===== config.mk =====
export PLATFORM = asap7
export DESIGN_NAME = mult_batch_sequencer
export DESIGN_NICKNAME = d
export VERILOG_FILES = /design/src/rtl/mult_batch_sequencer.sv
export SDC_FILE = /design/constraint.sdc
export NUM_CORES = 1
export LEC_CHECK = 0
export BUFFER_PORTS_ARGS = -buffer_cell BUFx2_ASAP7_75t_R
export CORE_MARGIN = 1
export CORE_UTILIZATION = 59
export CORNER = TC
export DETAILED_ROUTE_END_ITERATION = 8
export PLACE_DENSITY = 0.83
export SLEW_MARGIN = 5
export SYNTH_ARGS = -nofsm -noshare
export SYNTH_HDL_FRONTEND = slang
export SYNTH_SLANG_ARGS = --single-unit
export TNS_END_PERCENT = 5

===== constraint.sdc =====
# times in ps, capacitances in fF
create_clock -name clk -period 690 [get_ports clk]
set_clock_uncertainty 10 [all_clocks]
set_input_delay 69 -clock clk [delete_from_list [all_inputs] [get_ports clk]]
set_output_delay 69 -clock clk [all_outputs]
set_load 1 [all_outputs]

===== src/rtl/mult_batch_sequencer.sv =====
`timescale 1ns/1ps
// -----------------------------------------------------------------------------
// mult_batch_sequencer
//   Runs one multiply/readback batch against the multiplier and its 64-deep
//   result memory.
//   1. Offers LEN operand beats on EN_mult and counts the ones the multiplier
//      accepts.
//   2. Waits DRAIN_CYC cycles so the pipeline can finish writing.
//   3. Pulses EN_blockRead.
//   4. Forwards the first LEN readback beats to the host as an indexed stream.
//
// Ports
//   clk, rst        clock, synchronous active-high reset
//   start, len      batch request (sampled in IDLE only), operand count 1..64
//   abort           synchronous cancel of the running batch
//   busy            high whenever the sequencer is not idle
//   done            one-cycle completion pulse (normal, timeout, illegal len)
//   err             sticky error (illegal len / read timeout), cleared on start
//   op_idx          index of the operand currently offered
//   EN_mult         operand valid to multiplier; RDY_mult = accept
//   EN_blockRead    one-cycle pulse starting the memory readback
//   VALID_memVal    readback beat valid; memVal_data = readback data
//   out_valid       result beat to host (registered)
//   out_idx         index of the result beat
//   out_data        result data
// -----------------------------------------------------------------------------
module mult_batch_sequencer #(
    parameter int WIDTH     = 32,
    parameter int ADDR_W    = 6,
    parameter int DRAIN_CYC = 4,
    parameter int TIMEOUT   = 128
) (
    input  logic              clk,
    input  logic              rst,
    input  logic              start,
    input  logic [ADDR_W:0]   len,
    input  logic              abort,
    output logic              busy,
    output logic              done,
    output logic              err,
    output logic [ADDR_W-1:0] op_idx,
    output logic              EN_mult,
    input  logic              RDY_mult,
    output logic              EN_blockRead,
    input  logic              VALID_memVal,
    input  logic [WIDTH-1:0]  memVal_data,
    output logic              out_valid,
    output logic [ADDR_W-1:0] out_idx,
    output logic [WIDTH-1:0]  out_data
);

    localparam int DEPTH = 2 ** ADDR_W;
    localparam int CNT_W = ADDR_W + 1;               // holds 0..DEPTH without wrap
    localparam int DRN_W = $clog2(DRAIN_CYC + 1);
    localparam int TMO_W = $clog2(TIMEOUT + 1);

    typedef enum logic [2:0] {
        ST_IDLE  = 3'd0,
        ST_MULT  = 3'd1,
        ST_DRAIN = 3'd2,
        ST_READ  = 3'd3,
        ST_DONE  = 3'd4
    } state_t;

    state_t            state_reg, state_next;
    logic [CNT_W-1:0]  len_reg;
    logic [CNT_W-1:0]  issue_cnt_reg;
    logic [CNT_W-1:0]  rcv_cnt_reg;
    logic [DRN_W-1:0]  drain_cnt_reg;
    logic [TMO_W-1:0]  idle_cnt_reg;
    logic              first_read_reg;
    logic              err_reg;
    logic              bad_start_reg;
    logic              out_valid_reg;
    logic [ADDR_W-1:0] out_idx_reg;
    logic [WIDTH-1:0]  out_data_reg;

    // Decoded events for the current cycle
    logic len_ok;
    logic start_ok;
    logic start_bad;
    logic accept;
    logic last_accept;
    logic drain_end;
    logic beat_take;
    logic last_beat;
    logic timed_out;
    logic active_abort;

    always_comb begin
        active_abort = abort && (state_reg != ST_IDLE);
        len_ok       = (len != '0) && (len <= CNT_W'(DEPTH));
        // abort wins over a simultaneous start, even in IDLE
        start_ok     = (state_reg == ST_IDLE) && start && !abort && len_ok;
        start_bad    = (state_reg == ST_IDLE) && start && !abort && !len_ok;
        accept       = (state_reg == ST_MULT) && !abort && RDY_mult;
        last_accept  = accept && (issue_cnt_reg == len_reg - CNT_W'(1));
        drain_end    = (drain_cnt_reg == DRN_W'(DRAIN_CYC - 1));
        // Beats past len (the block read is always full depth) are never taken
        beat_take    = (state_reg == ST_READ) && !abort && VALID_memVal
                       && (rcv_cnt_reg < len_reg);
        last_beat    = beat_take && (rcv_cnt_reg == len_reg - CNT_W'(1));
        timed_out    = (state_reg == ST_READ) && !abort && !VALID_memVal
                       && (idle_cnt_reg == TMO_W'(TIMEOUT - 1));
    end

    // ---------------------------------------------------------------- state
    always_ff @(posedge clk) begin
        if (rst) begin
            state_reg <= ST_IDLE;
        end else begin
            state_reg <= state_next;
        end
    end

    // ----------------------------------------------------------- next state
    always_comb begin
        state_next = state_reg;
        if (active_abort) begin
            state_next = ST_IDLE;
        end else begin
            case (state_reg)
                ST_IDLE:  if (start_ok)                state_next = ST_MULT;
                ST_MULT:  if (last_accept)             state_next = ST_DRAIN;
                ST_DRAIN: if (drain_end)               state_next = ST_READ;
                ST_READ:  if (last_beat || timed_out)  state_next = ST_DONE;
                ST_DONE:                               state_next = ST_IDLE;
                default:                               state_next = ST_IDLE;
            endcase
        end
    end

    // -------------------------------------------------------------- outputs
    always_comb begin
        busy         = (state_reg != ST_IDLE);
        // Illegal-len requests complete from IDLE via bad_start_reg
        done         = ((state_reg == ST_DONE) && !abort) || bad_start_reg;
        err          = err_reg;
        EN_mult      = (state_reg == ST_MULT) && !abort;
        op_idx       = (state_reg == ST_MULT) ? issue_cnt_reg[ADDR_W-1:0] : '0;
        EN_blockRead = (state_reg == ST_READ) && first_read_reg && !abort;
        out_valid    = out_valid_reg && !active_abort;
        out_idx      = out_idx_reg;
        out_data     = out_data_reg;
    end

    // ------------------------------------------------------------- datapath
    always_ff @(posedge clk) begin
        if (rst) begin
            len_reg        <= '0;
            issue_cnt_reg  <= '0;
            rcv_cnt_reg    <= '0;
            drain_cnt_reg  <= '0;
            idle_cnt_reg   <= '0;
            first_read_reg <= 1'b0;
            err_reg        <= 1'b0;
            bad_start_reg  <= 1'b0;
            out_valid_reg  <= 1'b0;
            out_idx_reg    <= '0;
            out_data_reg   <= '0;
        end else begin
            bad_start_reg <= start_bad;
            out_valid_reg <= beat_take;

            if (start_ok) begin
                len_reg       <= len;
                issue_cnt_reg <= '0;
                rcv_cnt_reg   <= '0;
                err_reg       <= 1'b0;
            end else begin
                if (accept) begin
                    issue_cnt_reg <= issue_cnt_reg + CNT_W'(1);
                end
                if (beat_take) begin
                    rcv_cnt_reg <= rcv_cnt_reg + CNT_W'(1);
                end
                if (start_bad || timed_out) begin
                    err_reg <= 1'b1;
                end
            end

            if (beat_take) begin
                out_idx_reg  <= rcv_cnt_reg[ADDR_W-1:0];
                out_data_reg <= memVal_data;
            end

            if ((state_reg == ST_DRAIN) && !drain_end) begin
                drain_cnt_reg <= drain_cnt_reg + DRN_W'(1);
            end else begin
                drain_cnt_reg <= '0;
            end

            // Consecutive READ cycles without a beat; any beat restarts it
            if ((state_reg == ST_READ) && !VALID_memVal) begin
                idle_cnt_reg <= idle_cnt_reg + TMO_W'(1);
            end else begin
                idle_cnt_reg <= '0;
            end

            // High in the cycle after DRAIN, i.e. only on the first READ cycle
            first_read_reg <= (state_reg == ST_DRAIN);
        end
    end

endmodule


==> impl_metrics.yaml, run 1 <==
run:
  drv_cap: 0
logic_synthesis:
  yosysSeqAreaShare_pct: 40.48
  synth_seq_cells: 77
  netlist_area_um2: 55.46
  synth-async-reset-ratio_pct: 0
  synth_cell_types: 35
  synthCells: 434
  ys_warn_count: 1
  syn-num-nets: 479
  synth_area_per_cell_um2: 0.1278
  synthFlopType: "DFFHQNx1"
clock_tree:
  cts_tree: "done"
  cts-root-buf: "BUFx2"
  numCtsBuffers: 9
  cts_max_level: 3
  postCtsSetupRepairBufs: 0
  cts_buffer_depth: 2
  worstSkewPairLatency_ps: 67
  cts_resized: 0
  cts_hold_buf: 0
  clkTransAtPathRegs_ps: 42
  cts.sinks: 77
worst_setup_path:
  cp-end-kind: "register"
  critPathRequiredTime_ps: 734
  worstSetupPathType: "reg2reg"
  crit_path_start_kind: "register"
  cp_max_fo: 44
  crit_arrival_ps: 532
drt:
  vias: 4069
  first_pass_iters: 3
  wl_mm: 1.055
  wl_per_cell_um: 1.791
  vias_per_cell: 6.908
  drcViolationCount: 0
  drtIter0Drc: 89
  ant_nets: 0
power:
  total_power_mw: 0.2667
  pwr_density_cell_mw_per_mm2: 4136
  ir_drop_v: 0.001747
  p_leak_nw: 64.68
finish:
  largest_reg_flops: 32
  antenna_cells: 0
  utilization_pct: 70.60
  post-route-cell-area_um2: 64.49
  drive_gt1_share_pct: 42.77
  nets: 559
  syn_to_final_growth_pct: 16.27
status:
  outcome: "complete, no violations"
timing:
  setup_viol_count_final: 0
  rsz0062_at_grt: "no"
  slew_viol_final: 0
  hold_viol_final: 0
  tightest_slew_ps: 269.2
  max-slew-margin-rel_pct: 15.87
  setup-tns-final_ps: 0
  fin_crit_sh_pct: 70.73
  period_needed_ps: 488.1
  timing.fmax_ghz: 2.049
floorplan:
  std_cell_rows: 35
  core_um2: 91.34
  die_y_um: 11.70
  die-area_um2: 136.8
  initial_core_util_pct: 60.72
  die_w_um: 11.70
  io-pin-count: 95
grt:
  overflow: 0
  grt_pass1_vias: 3999
  grt_pass1_wl_mm: 1.747
  grt_usage_pct: 9.618
  grt_max_degree: 49
placement:
  gp_congestion: 0.5615
  dpl.hpwl_um: 779
  dpl_cell_area_um2: 62.14
  io_buffers: 94
min_path:
  hold_path.class: "in2reg"
[worst max-delay path: stages (launching register included)]
cell      delay, ps
DFFHQNx1         89
XOR2x2           37
AO21x1           22
OR3x1            28
OA211x2          83
NAND2x2         104
OR5x1            54
AND3x1           27
[cell families after synthesis]
family                    synth area share (%)
and+or+nand+nor                          19.64
xor gates and xnor gates                 6.993
DFF                                      40.48
buffers and inverters                    9.832
AOI/OAI and AO/OA                        23.05
[placed cells by master (no fill, tap or decap), types with 3 or more instances in the layout]
cell type	n
AND2x2	23
AND3x1	21
AND3x2	3
AND4x1	6
AO21x1	54
AOI21x1	3
BUFx2	104
DFFHQNx1	77
INVx1	71
NAND2x1	11
NAND3x1	3
NOR2x1	9
NOR3x1	3
OA211x2	48
OA21x2	4
OAI21x1	5
OR2x2	5
OR3x1	17
OR4x1	6
OR5x1	3
XNOR2x2	13
XOR2x2	9
[synthesized netlist by cell type (3+ instances only)]
cell type / n / area, um2
XNOR2x2: 13 / 2.085
OA211x2: 48 / 5.599
AND2x2: 23 / 2.012
OR2x2: 5 / 0.4374
BUFx2: 14 / 1.021
AND3x2: 3 / 0.3062
INVx1: 71 / 3.106
AND3x1: 21 / 1.837
NOR2x1: 9 / 0.7873
BUFx3: 7 / 0.6124
OAI21x1: 5 / 0.5832
AO21x1: 54 / 4.724
AOI21x1: 3 / 0.3499
NAND3x1: 3 / 0.4811
AND4x1: 6 / 0.6124
NOR3x1: 3 / 0.4811
BUFx6f: 4 / 0.5832
OA21x2: 4 / 0.4082
XOR2x2: 9 / 1.443
DFFHQNx1: 77 / 22.45
OR4x1: 6 / 0.6124
OR3x1: 17 / 1.487
NAND2x1: 11 / 0.9623
OR5x1: 3 / 0.3499
[per-stage QoR]
| step | hold WS (ps) | cells | worst slack, ps |
|---|---|---|---|
| floorplan | 50.51 | 434 | 353.5 |
| global placement | 54.67 | 573 | 223.5 |
| detailed placement | 55.37 | 573 | 218.1 |
| CTS | 2.726 | 589 | 215.2 |
| global route | 0.4225 | 589 | 191.9 |
| finish | 3.795 | 589 | 201.9 |
[cell type report]
cell class	instances	area (um2)
Inverter	73	3.237
Timing Repair Buffer	94	6.853
Clock inverter	3	0.5395
Sequential cell	77	22.45
Multi-Input combinational cell	259	27.56
Clock buffer	13	1.808
Fill cell	461	26.86
Tap cell	70	2.041
[power breakdown]
| group | switching (mW) | total [mW] | internal, mW | leakage [nW] |
|---|---|---|---|---|
| logic | 0.0167 | 0.0299 | 0.0132 | 45.0 |
| clock network | 0.0508 | 0.103 | 0.0522 | 2.85 |
| registers | 0.00165 | 0.134 | 0.132 | 16.9 |
[path summary, 6_finish.rpt]
kind                  start        endpoint  slack [ps]  depth (start not counted)
max              len_reg[3]  rcv_cnt_reg[5]         202                          7
min                     rst      len_reg[6]           4                          2
max reg2reg      len_reg[3]  rcv_cnt_reg[5]         202                          7
min reg2reg  rcv_cnt_reg[6]  rcv_cnt_reg[6]          54                          1
[per-layer routing]
| metal | global-route usage, % | wire length, um | vias up |
|---|---|---|---|
| M3 | 18.99 | 500 | 240 |
| M2 | 20.44 | 380 | 2131 |
| M1 | - | - | 1629 |
| M7 | 0 | 0 | - |
| M5 | 4.382 | 61 | 2 |
| M4 | 3.380 | 113 | 67 |
| M6 | 0 | 0 | 0 |
(Power assumes the default switching activity.)
==> run 2, diff against run 1 <==
CORE_UTILIZATION = 50   (was 59)
PLACE_DENSITY = 0.75   (was 0.83)
clock period = 393 ps   (was 690 ps; I/O delays follow)
==> run 2 against run 1 <==
Compared with the run above: final cell count is 14% higher; critical path depth up 1; sequential share of layout area fell by 2.7 points; count of clock-buffer cells in the layout up 1; critical endpoint is now rcv_cnt_reg[4]; largest cell class unchanged.
==> impl_metrics.yaml, run 2 (synthesized netlist as in run 1, its figures left out) <==
floorplan:
  die_y_um: 12.53
  io-pin-count: 95
  die_w_um: 12.53
  core_um2: 107.5
  die-area_um2: 157.1
  initial_core_util_pct: 51.60
  std_cell_rows: 38
clock_tree:
  cts_buffer_depth: 2
  numCtsBuffers: 9
  cts_resized: 0
  cts_max_level: 3
  worstSkewPairLatency_ps: 66
  cts-root-buf: "BUFx2"
  cts_tree: "done"
  clkTransAtPathRegs_ps: 40
  cts.sinks: 77
worst_setup_path:
  critPathRequiredTime_ps: 439
  cp-end-kind: "register"
  crit_start: "rcv_cnt_reg[3]"
  cp_cell_sequence: "XOR2x2 > AO21x1 > OR3x1 > OA211x2 > BUFx3 > AND4x1 > XNOR2x2 > AND2x2"
  max_stage_delay_ps: 76
  cp_slowest_cell: "DFFHQNx1"
  crit_arrival_ps: 411
  worstSetupPathType: "reg2reg"
  cp_max_fo: 42
  crit_path_start_kind: "register"
  r2r-start: "rcv_cnt_reg[3]"
drt:
  ant_nets: 0
  m4_length_um: 99
  vias_per_cell: 6.525
  route.m3.wl_um: 561
  wl_mm: 1.164
  wl_per_cell_um: 1.740
  drtIter0Drc: 92
  wl_m2_um: 432
  vias: 4365
  drcViolationCount: 0
  first_pass_iters: 3
run:
  drv_cap: 0
timing:
  fin_crit_sh_pct: 93.07
  period_needed_ps: 365.7
  max-slew-margin-rel_pct: 65.80
  hold_viol_final: 0
  timing.fmax_ghz: 2.734
  slew_viol_final: 0
  tightest_slew_ps: 109.4
  setup_viol_count_final: 0
  fin_ws_ps: 27.25
  setup-tns-final_ps: 0
  rsz0062_at_grt: "no"
finish:
  syn_to_final_growth_pct: 25.89
  largest_reg_flops: 32
  final_common_cell: "BUFx2"
  drive_gt1_share_pct: 49.92
  fillers: 568
  antenna_cells: 0
  nets: 633
  most-common-layout-cells: "BUFx2, DFFHQNx1, INVx1, AO21x1, OA211x2"
power:
  pwr-share-clk_pct: 35.3
  pwr_density_cell_mw_per_mm2: 6674
  ir_drop_v: 0.002932
  swShare_pct: 25.92
  power.switching_mw: 0.1208
  total_power_mw: 0.4660
  p_leak_nw: 70.60
  seq_power_share_pct: 50.2
  combinationalPowerShare_pct: 14.5
  power.internal_mw: 0.3451
placement:
  dpl.hpwl_um: 816.3
  pre_cts_slack_ps: 31.84
  io_buffers: 94
  gp_congestion: 0.5615
grt:
  grt_util_m4_pct: 2.161
  grt_util_m2_pct: 20.09
  grt_max_degree: 47
  grt_pass1_vias: 4104
  top_usage_layer: "M2"
  grt_pass1_wl_mm: 1.821
  overflow: 0
  grt_usage_pct: 9.033
  grtUsagem3_pct: 17.61
min_path:
  hold_path.class: "in2reg"
  min_from: "memVal_data[15]"
status:
  outcome: "complete, no violations"
## run 2: cell count changes in the layout (fill, tap and decap cells not counted)
cell and change:
BUFx3 +9, BUFx24 -1, BUFx6f +1, BUFx4f +1, CKINVDCx5p33 -1, BUFx10 +1
BUFx2 +64
## run 2: stage by stage
| stage | std cells | area (um2) | util (%) | hold slack [ps] |
|---|---|---|---|---|
| after global routing | 669 | 69.82 | 64.96 | -0.3768 |
| after global placement | 589 | 63.25 | 58.84 | 53.14 |
| final | 669 | 69.82 | 64.96 | 5.457 |
| after CTS | 646 | 68.15 | 63.40 | 1.034 |
| after floorplan | 434 | 55.46 | - | 26.17 |
| after detailed placement | 589 | 63.25 | 58.84 | 53.89 |
## run 2: area by class of cell
cell class	count	area, um2	share of cell area, %
Multi-Input combinational cell	259	27.56	39.47
Tap cell	76	2.216	3.174
Sequential cell	77	22.45	32.16
Clock inverter	2	0.2187	0.3132
Inverter	73	3.237	4.636
Clock buffer	14	1.691	2.422
Timing Repair Buffer	168	12.45	17.83
## run 2: timing repair
action | CTS | global route
setup buffers | 0 | 0
endpoints found under the hold margin | 40 | 23
hold buffers | 41 | 23
## run 2: power by group through the flow
stage / clock (mW) / combinational [mW] / sequential [mW]
after floorplan: 0 / 0.0485 / 0.244
after global placement: 0 / 0.0561 / 0.244
after detailed placement: 0 / 0.0566 / 0.244
after CTS: 0.166 / 0.0635 / 0.234
after global routing: 0.173 / 0.0706 / 0.234
final: 0.165 / 0.0676 / 0.234
## run 2: per-layer routing
layer | share of wire [%] | vias up
M6 | 0 | 0
M4 | 8.5 | 72
M7 | 0 | -
M3 | 48 | 248
M1 | - | 1777
M5 | 6.0 | 0
M2 | 37 | 2268
## run 2: path summary, 6_finish.rpt
check / endpoint / slack (ps) / cells past startpoint
max: rcv_cnt_reg[4] / 27 / 8
min: out_data[15] / 5 / 3
max reg2reg: rcv_cnt_reg[4] / 27 / 8
min reg2reg: idle_cnt_reg[6] / 54 / 2
## run 2: worst max-delay path: cells and delay by family (launching register included)
kind | cells | cell delay (ps)
AND/OR/NAND/NOR | 3 | 85
XOR/XNOR | 2 | 69
flip-flops | 1 | 76
AO/OA/AOI/OAI | 2 | 61
buffers and inverters | 1 | 49
==> run 3, diff against run 2 <==
--- a/config.mk
+++ b/config.mk
@@ -8,3 +8,4 @@
 export BUFFER_PORTS_ARGS = -buffer_cell BUFx2_ASAP7_75t_R
-export CORE_MARGIN = 1
+export CORE_ASPECT_RATIO = 1.25
+export CORE_MARGIN = 1.5
 export CORE_UTILIZATION = 50
==> constraint.sdc (replaced) <==
# times in ps, capacitances in fF
create_clock -name clk -period 393 [get_ports clk]
set_clock_uncertainty 10 [all_clocks]
set_input_delay 58.95 -clock clk [delete_from_list [all_inputs] [get_ports clk]]
set_output_delay 58.95 -clock clk [all_outputs]
set_load 1 [all_outputs]
==> run 3 against run 2 <==
Compared with the run above: clock power grew 3%; highest routed layer unchanged; design area shrank 5.9%; routed wire length shrank 1.4%; non-clock buffer count shrank 62; count of clock-buffer cells in the layout shrank 1; sequential power is essentially flat; largest power group unchanged; sequential share of layout area grew 2.0 points.
==> impl_metrics.yaml, run 3 (synthesized netlist as in run 1, its figures left out) <==
grt:
  grt_max_degree: 40
  grt_pass1_wl_mm: 1.832
  grt_pass1_vias: 3846
  grt_usage_pct: 7.775
  overflow: 0
placement:
  dpl.hpwl_um: 880.1
  io_buffers: 94
  gp_congestion: 0.5621
  dpl_cell_area_um2: 63.63
  place_inst: 600
worst_setup_path:
  crit_family: "compound AO/OA/AOI/OAI gates"
  cp_common_cell: "OA211x2"
  worstSetupPathType: "reg2reg"
  crit_arrival_ps: 417
  critPathRequiredTime_ps: 434
  cp_cell_sequence: "XOR2x2 > AO21x1 > OR3x1 > OA211x2 > NAND2x2 > BUFx3 > OA211x2"
  cp_max_fo: 31
  cp.buffers_inverters: 1
  max_stage_delay_ps: 71
  crit_path_start_kind: "register"
  cp-end-kind: "register"
  cp_slowest_cell: "DFFHQNx1"
timing:
  slew_viol_final: 0
  setup-tns-final_ps: 0
  hold_viol_final: 0
  rsz0062_at_grt: "no"
  max-slew-margin-rel_pct: 71.24
  period_needed_ps: 375.7
  fin_crit_sh_pct: 95.59
  timing.fmax_ghz: 2.662
  setup_viol_count_final: 0
  tightest_slew_ps: 92.02
floorplan:
  die_y_um: 14.78
  core_um2: 109.1
  std_cell_rows: 43
  die_w_um: 12.42
  io-pin-count: 95
  initial_core_util_pct: 50.84
  die-area_um2: 183.5
power:
  total_power_mw: 0.4622
  seq_power_share_pct: 50.7
  combinationalPowerShare_pct: 12.6
  power.switching_mw: 0.1166
  pwr_density_cell_mw_per_mm2: 7035
  p_leak_nw: 66.50
  power.internal_mw: 0.3455
  pwr-share-clk_pct: 36.7
  swShare_pct: 25.23
  ir_drop_v: 0.003700
clock_tree:
  numCtsBuffers: 9
  worstSkewPairLatency_ps: 63
  cts_hold_buf: 0
  cts_tree: "done"
  cts_buffer_depth: 2
  clkTransAtPathRegs_ps: 25
  cts.sinks: 77
  postCtsSetupRepairBufs: 0
  cts-root-buf: "BUFx4"
  cts_resized: 0
  cts_max_level: 3
drt:
  first_pass_iters: 4
  vias_per_cell: 6.598
  vias: 4071
  wl_per_cell_um: 1.861
  drtIter0Drc: 141
  drcViolationCount: 0
  m4_length_um: 140
  ant_nets: 0
  route.m3.wl_um: 535
  wl_m2_um: 424
  wl_mm: 1.148
finish:
  post-route-cell-area_um2: 65.70
  fillers: 597
  fin_cells: 617
  largest_reg_flops: 32
  final_common_cell: "BUFx2"
  syn_to_final_growth_pct: 18.45
  antenna_cells: 0
  nets: 571
  most-common-layout-cells: "BUFx2, DFFHQNx1, INVx1, AO21x1, OA211x2"
  drive_gt1_share_pct: 44.07
min_path:
  hold_path.class: "in2reg"
status:
  outcome: "complete, no violations"
run:
  drv_cap: 0
[run 3: cell types whose count changed in the layout (fill, tap and decap cells not counted)]
cell	previous run	this run
BUFx4f	1	0
BUFx10	2	1
BUFx2	168	97
BUFx4	0	9
INVx3	1	2
BUFx3	9	10
[run 3: through the flow]
step                hold WS (ps)  setup slack [ps]  utilization, %
floorplan                  45.82             66.50               -
global placement           54.45             27.27           58.33
detailed placement         54.89             20.16           58.33
CTS                        1.502             20.18           60.16
global route               7.967             6.188           60.22
finish                     13.58             17.33           60.22
[run 3: path summary, 6_finish.rpt]
check	start	end	slack, ps	cells past startpoint
worst max-delay path	rcv_cnt_reg[3]	out_data[31]	17	7
worst min-delay path	memVal_data[7]	out_data[7]	14	2
worst max register to register	rcv_cnt_reg[3]	out_data[31]	17	7
worst min register to register	rcv_cnt_reg[6]	rcv_cnt_reg[6]	54	1
[run 3: final cells by class]
cell class / instances / area [um2] / share of cell area, %
Clock buffer: 13 / 1.706 / 2.597
Clock inverter: 3 / 0.2916 / 0.4439
Inverter: 73 / 3.237 / 4.927
Multi-Input combinational cell: 259 / 27.56 / 41.94
Sequential cell: 77 / 22.45 / 34.18
Tap cell: 86 / 2.508 / 3.817
Timing Repair Buffer: 106 / 7.946 / 12.09
[run 3: metal layers]
layer,vias to the layer above,global-route usage [%],part of all wire (%)
M5,0,3.176,4.2
M4,44,3.606,12
M2,2125,16.44,37
M6,0,0,0
M3,250,14.94,47
M1,1652,-,-
M7,-,0,0
[run 3: power groups by stage]
stage / Combinational [mW] / Sequential, mW / Clock [mW]
floorplan: 0.0485 / 0.244 / 0
finish: 0.0582 / 0.234 / 0.170
detailed placement: 0.0579 / 0.244 / 0
global placement: 0.0571 / 0.244 / 0
global route: 0.0610 / 0.234 / 0.180
CTS: 0.0581 / 0.234 / 0.172
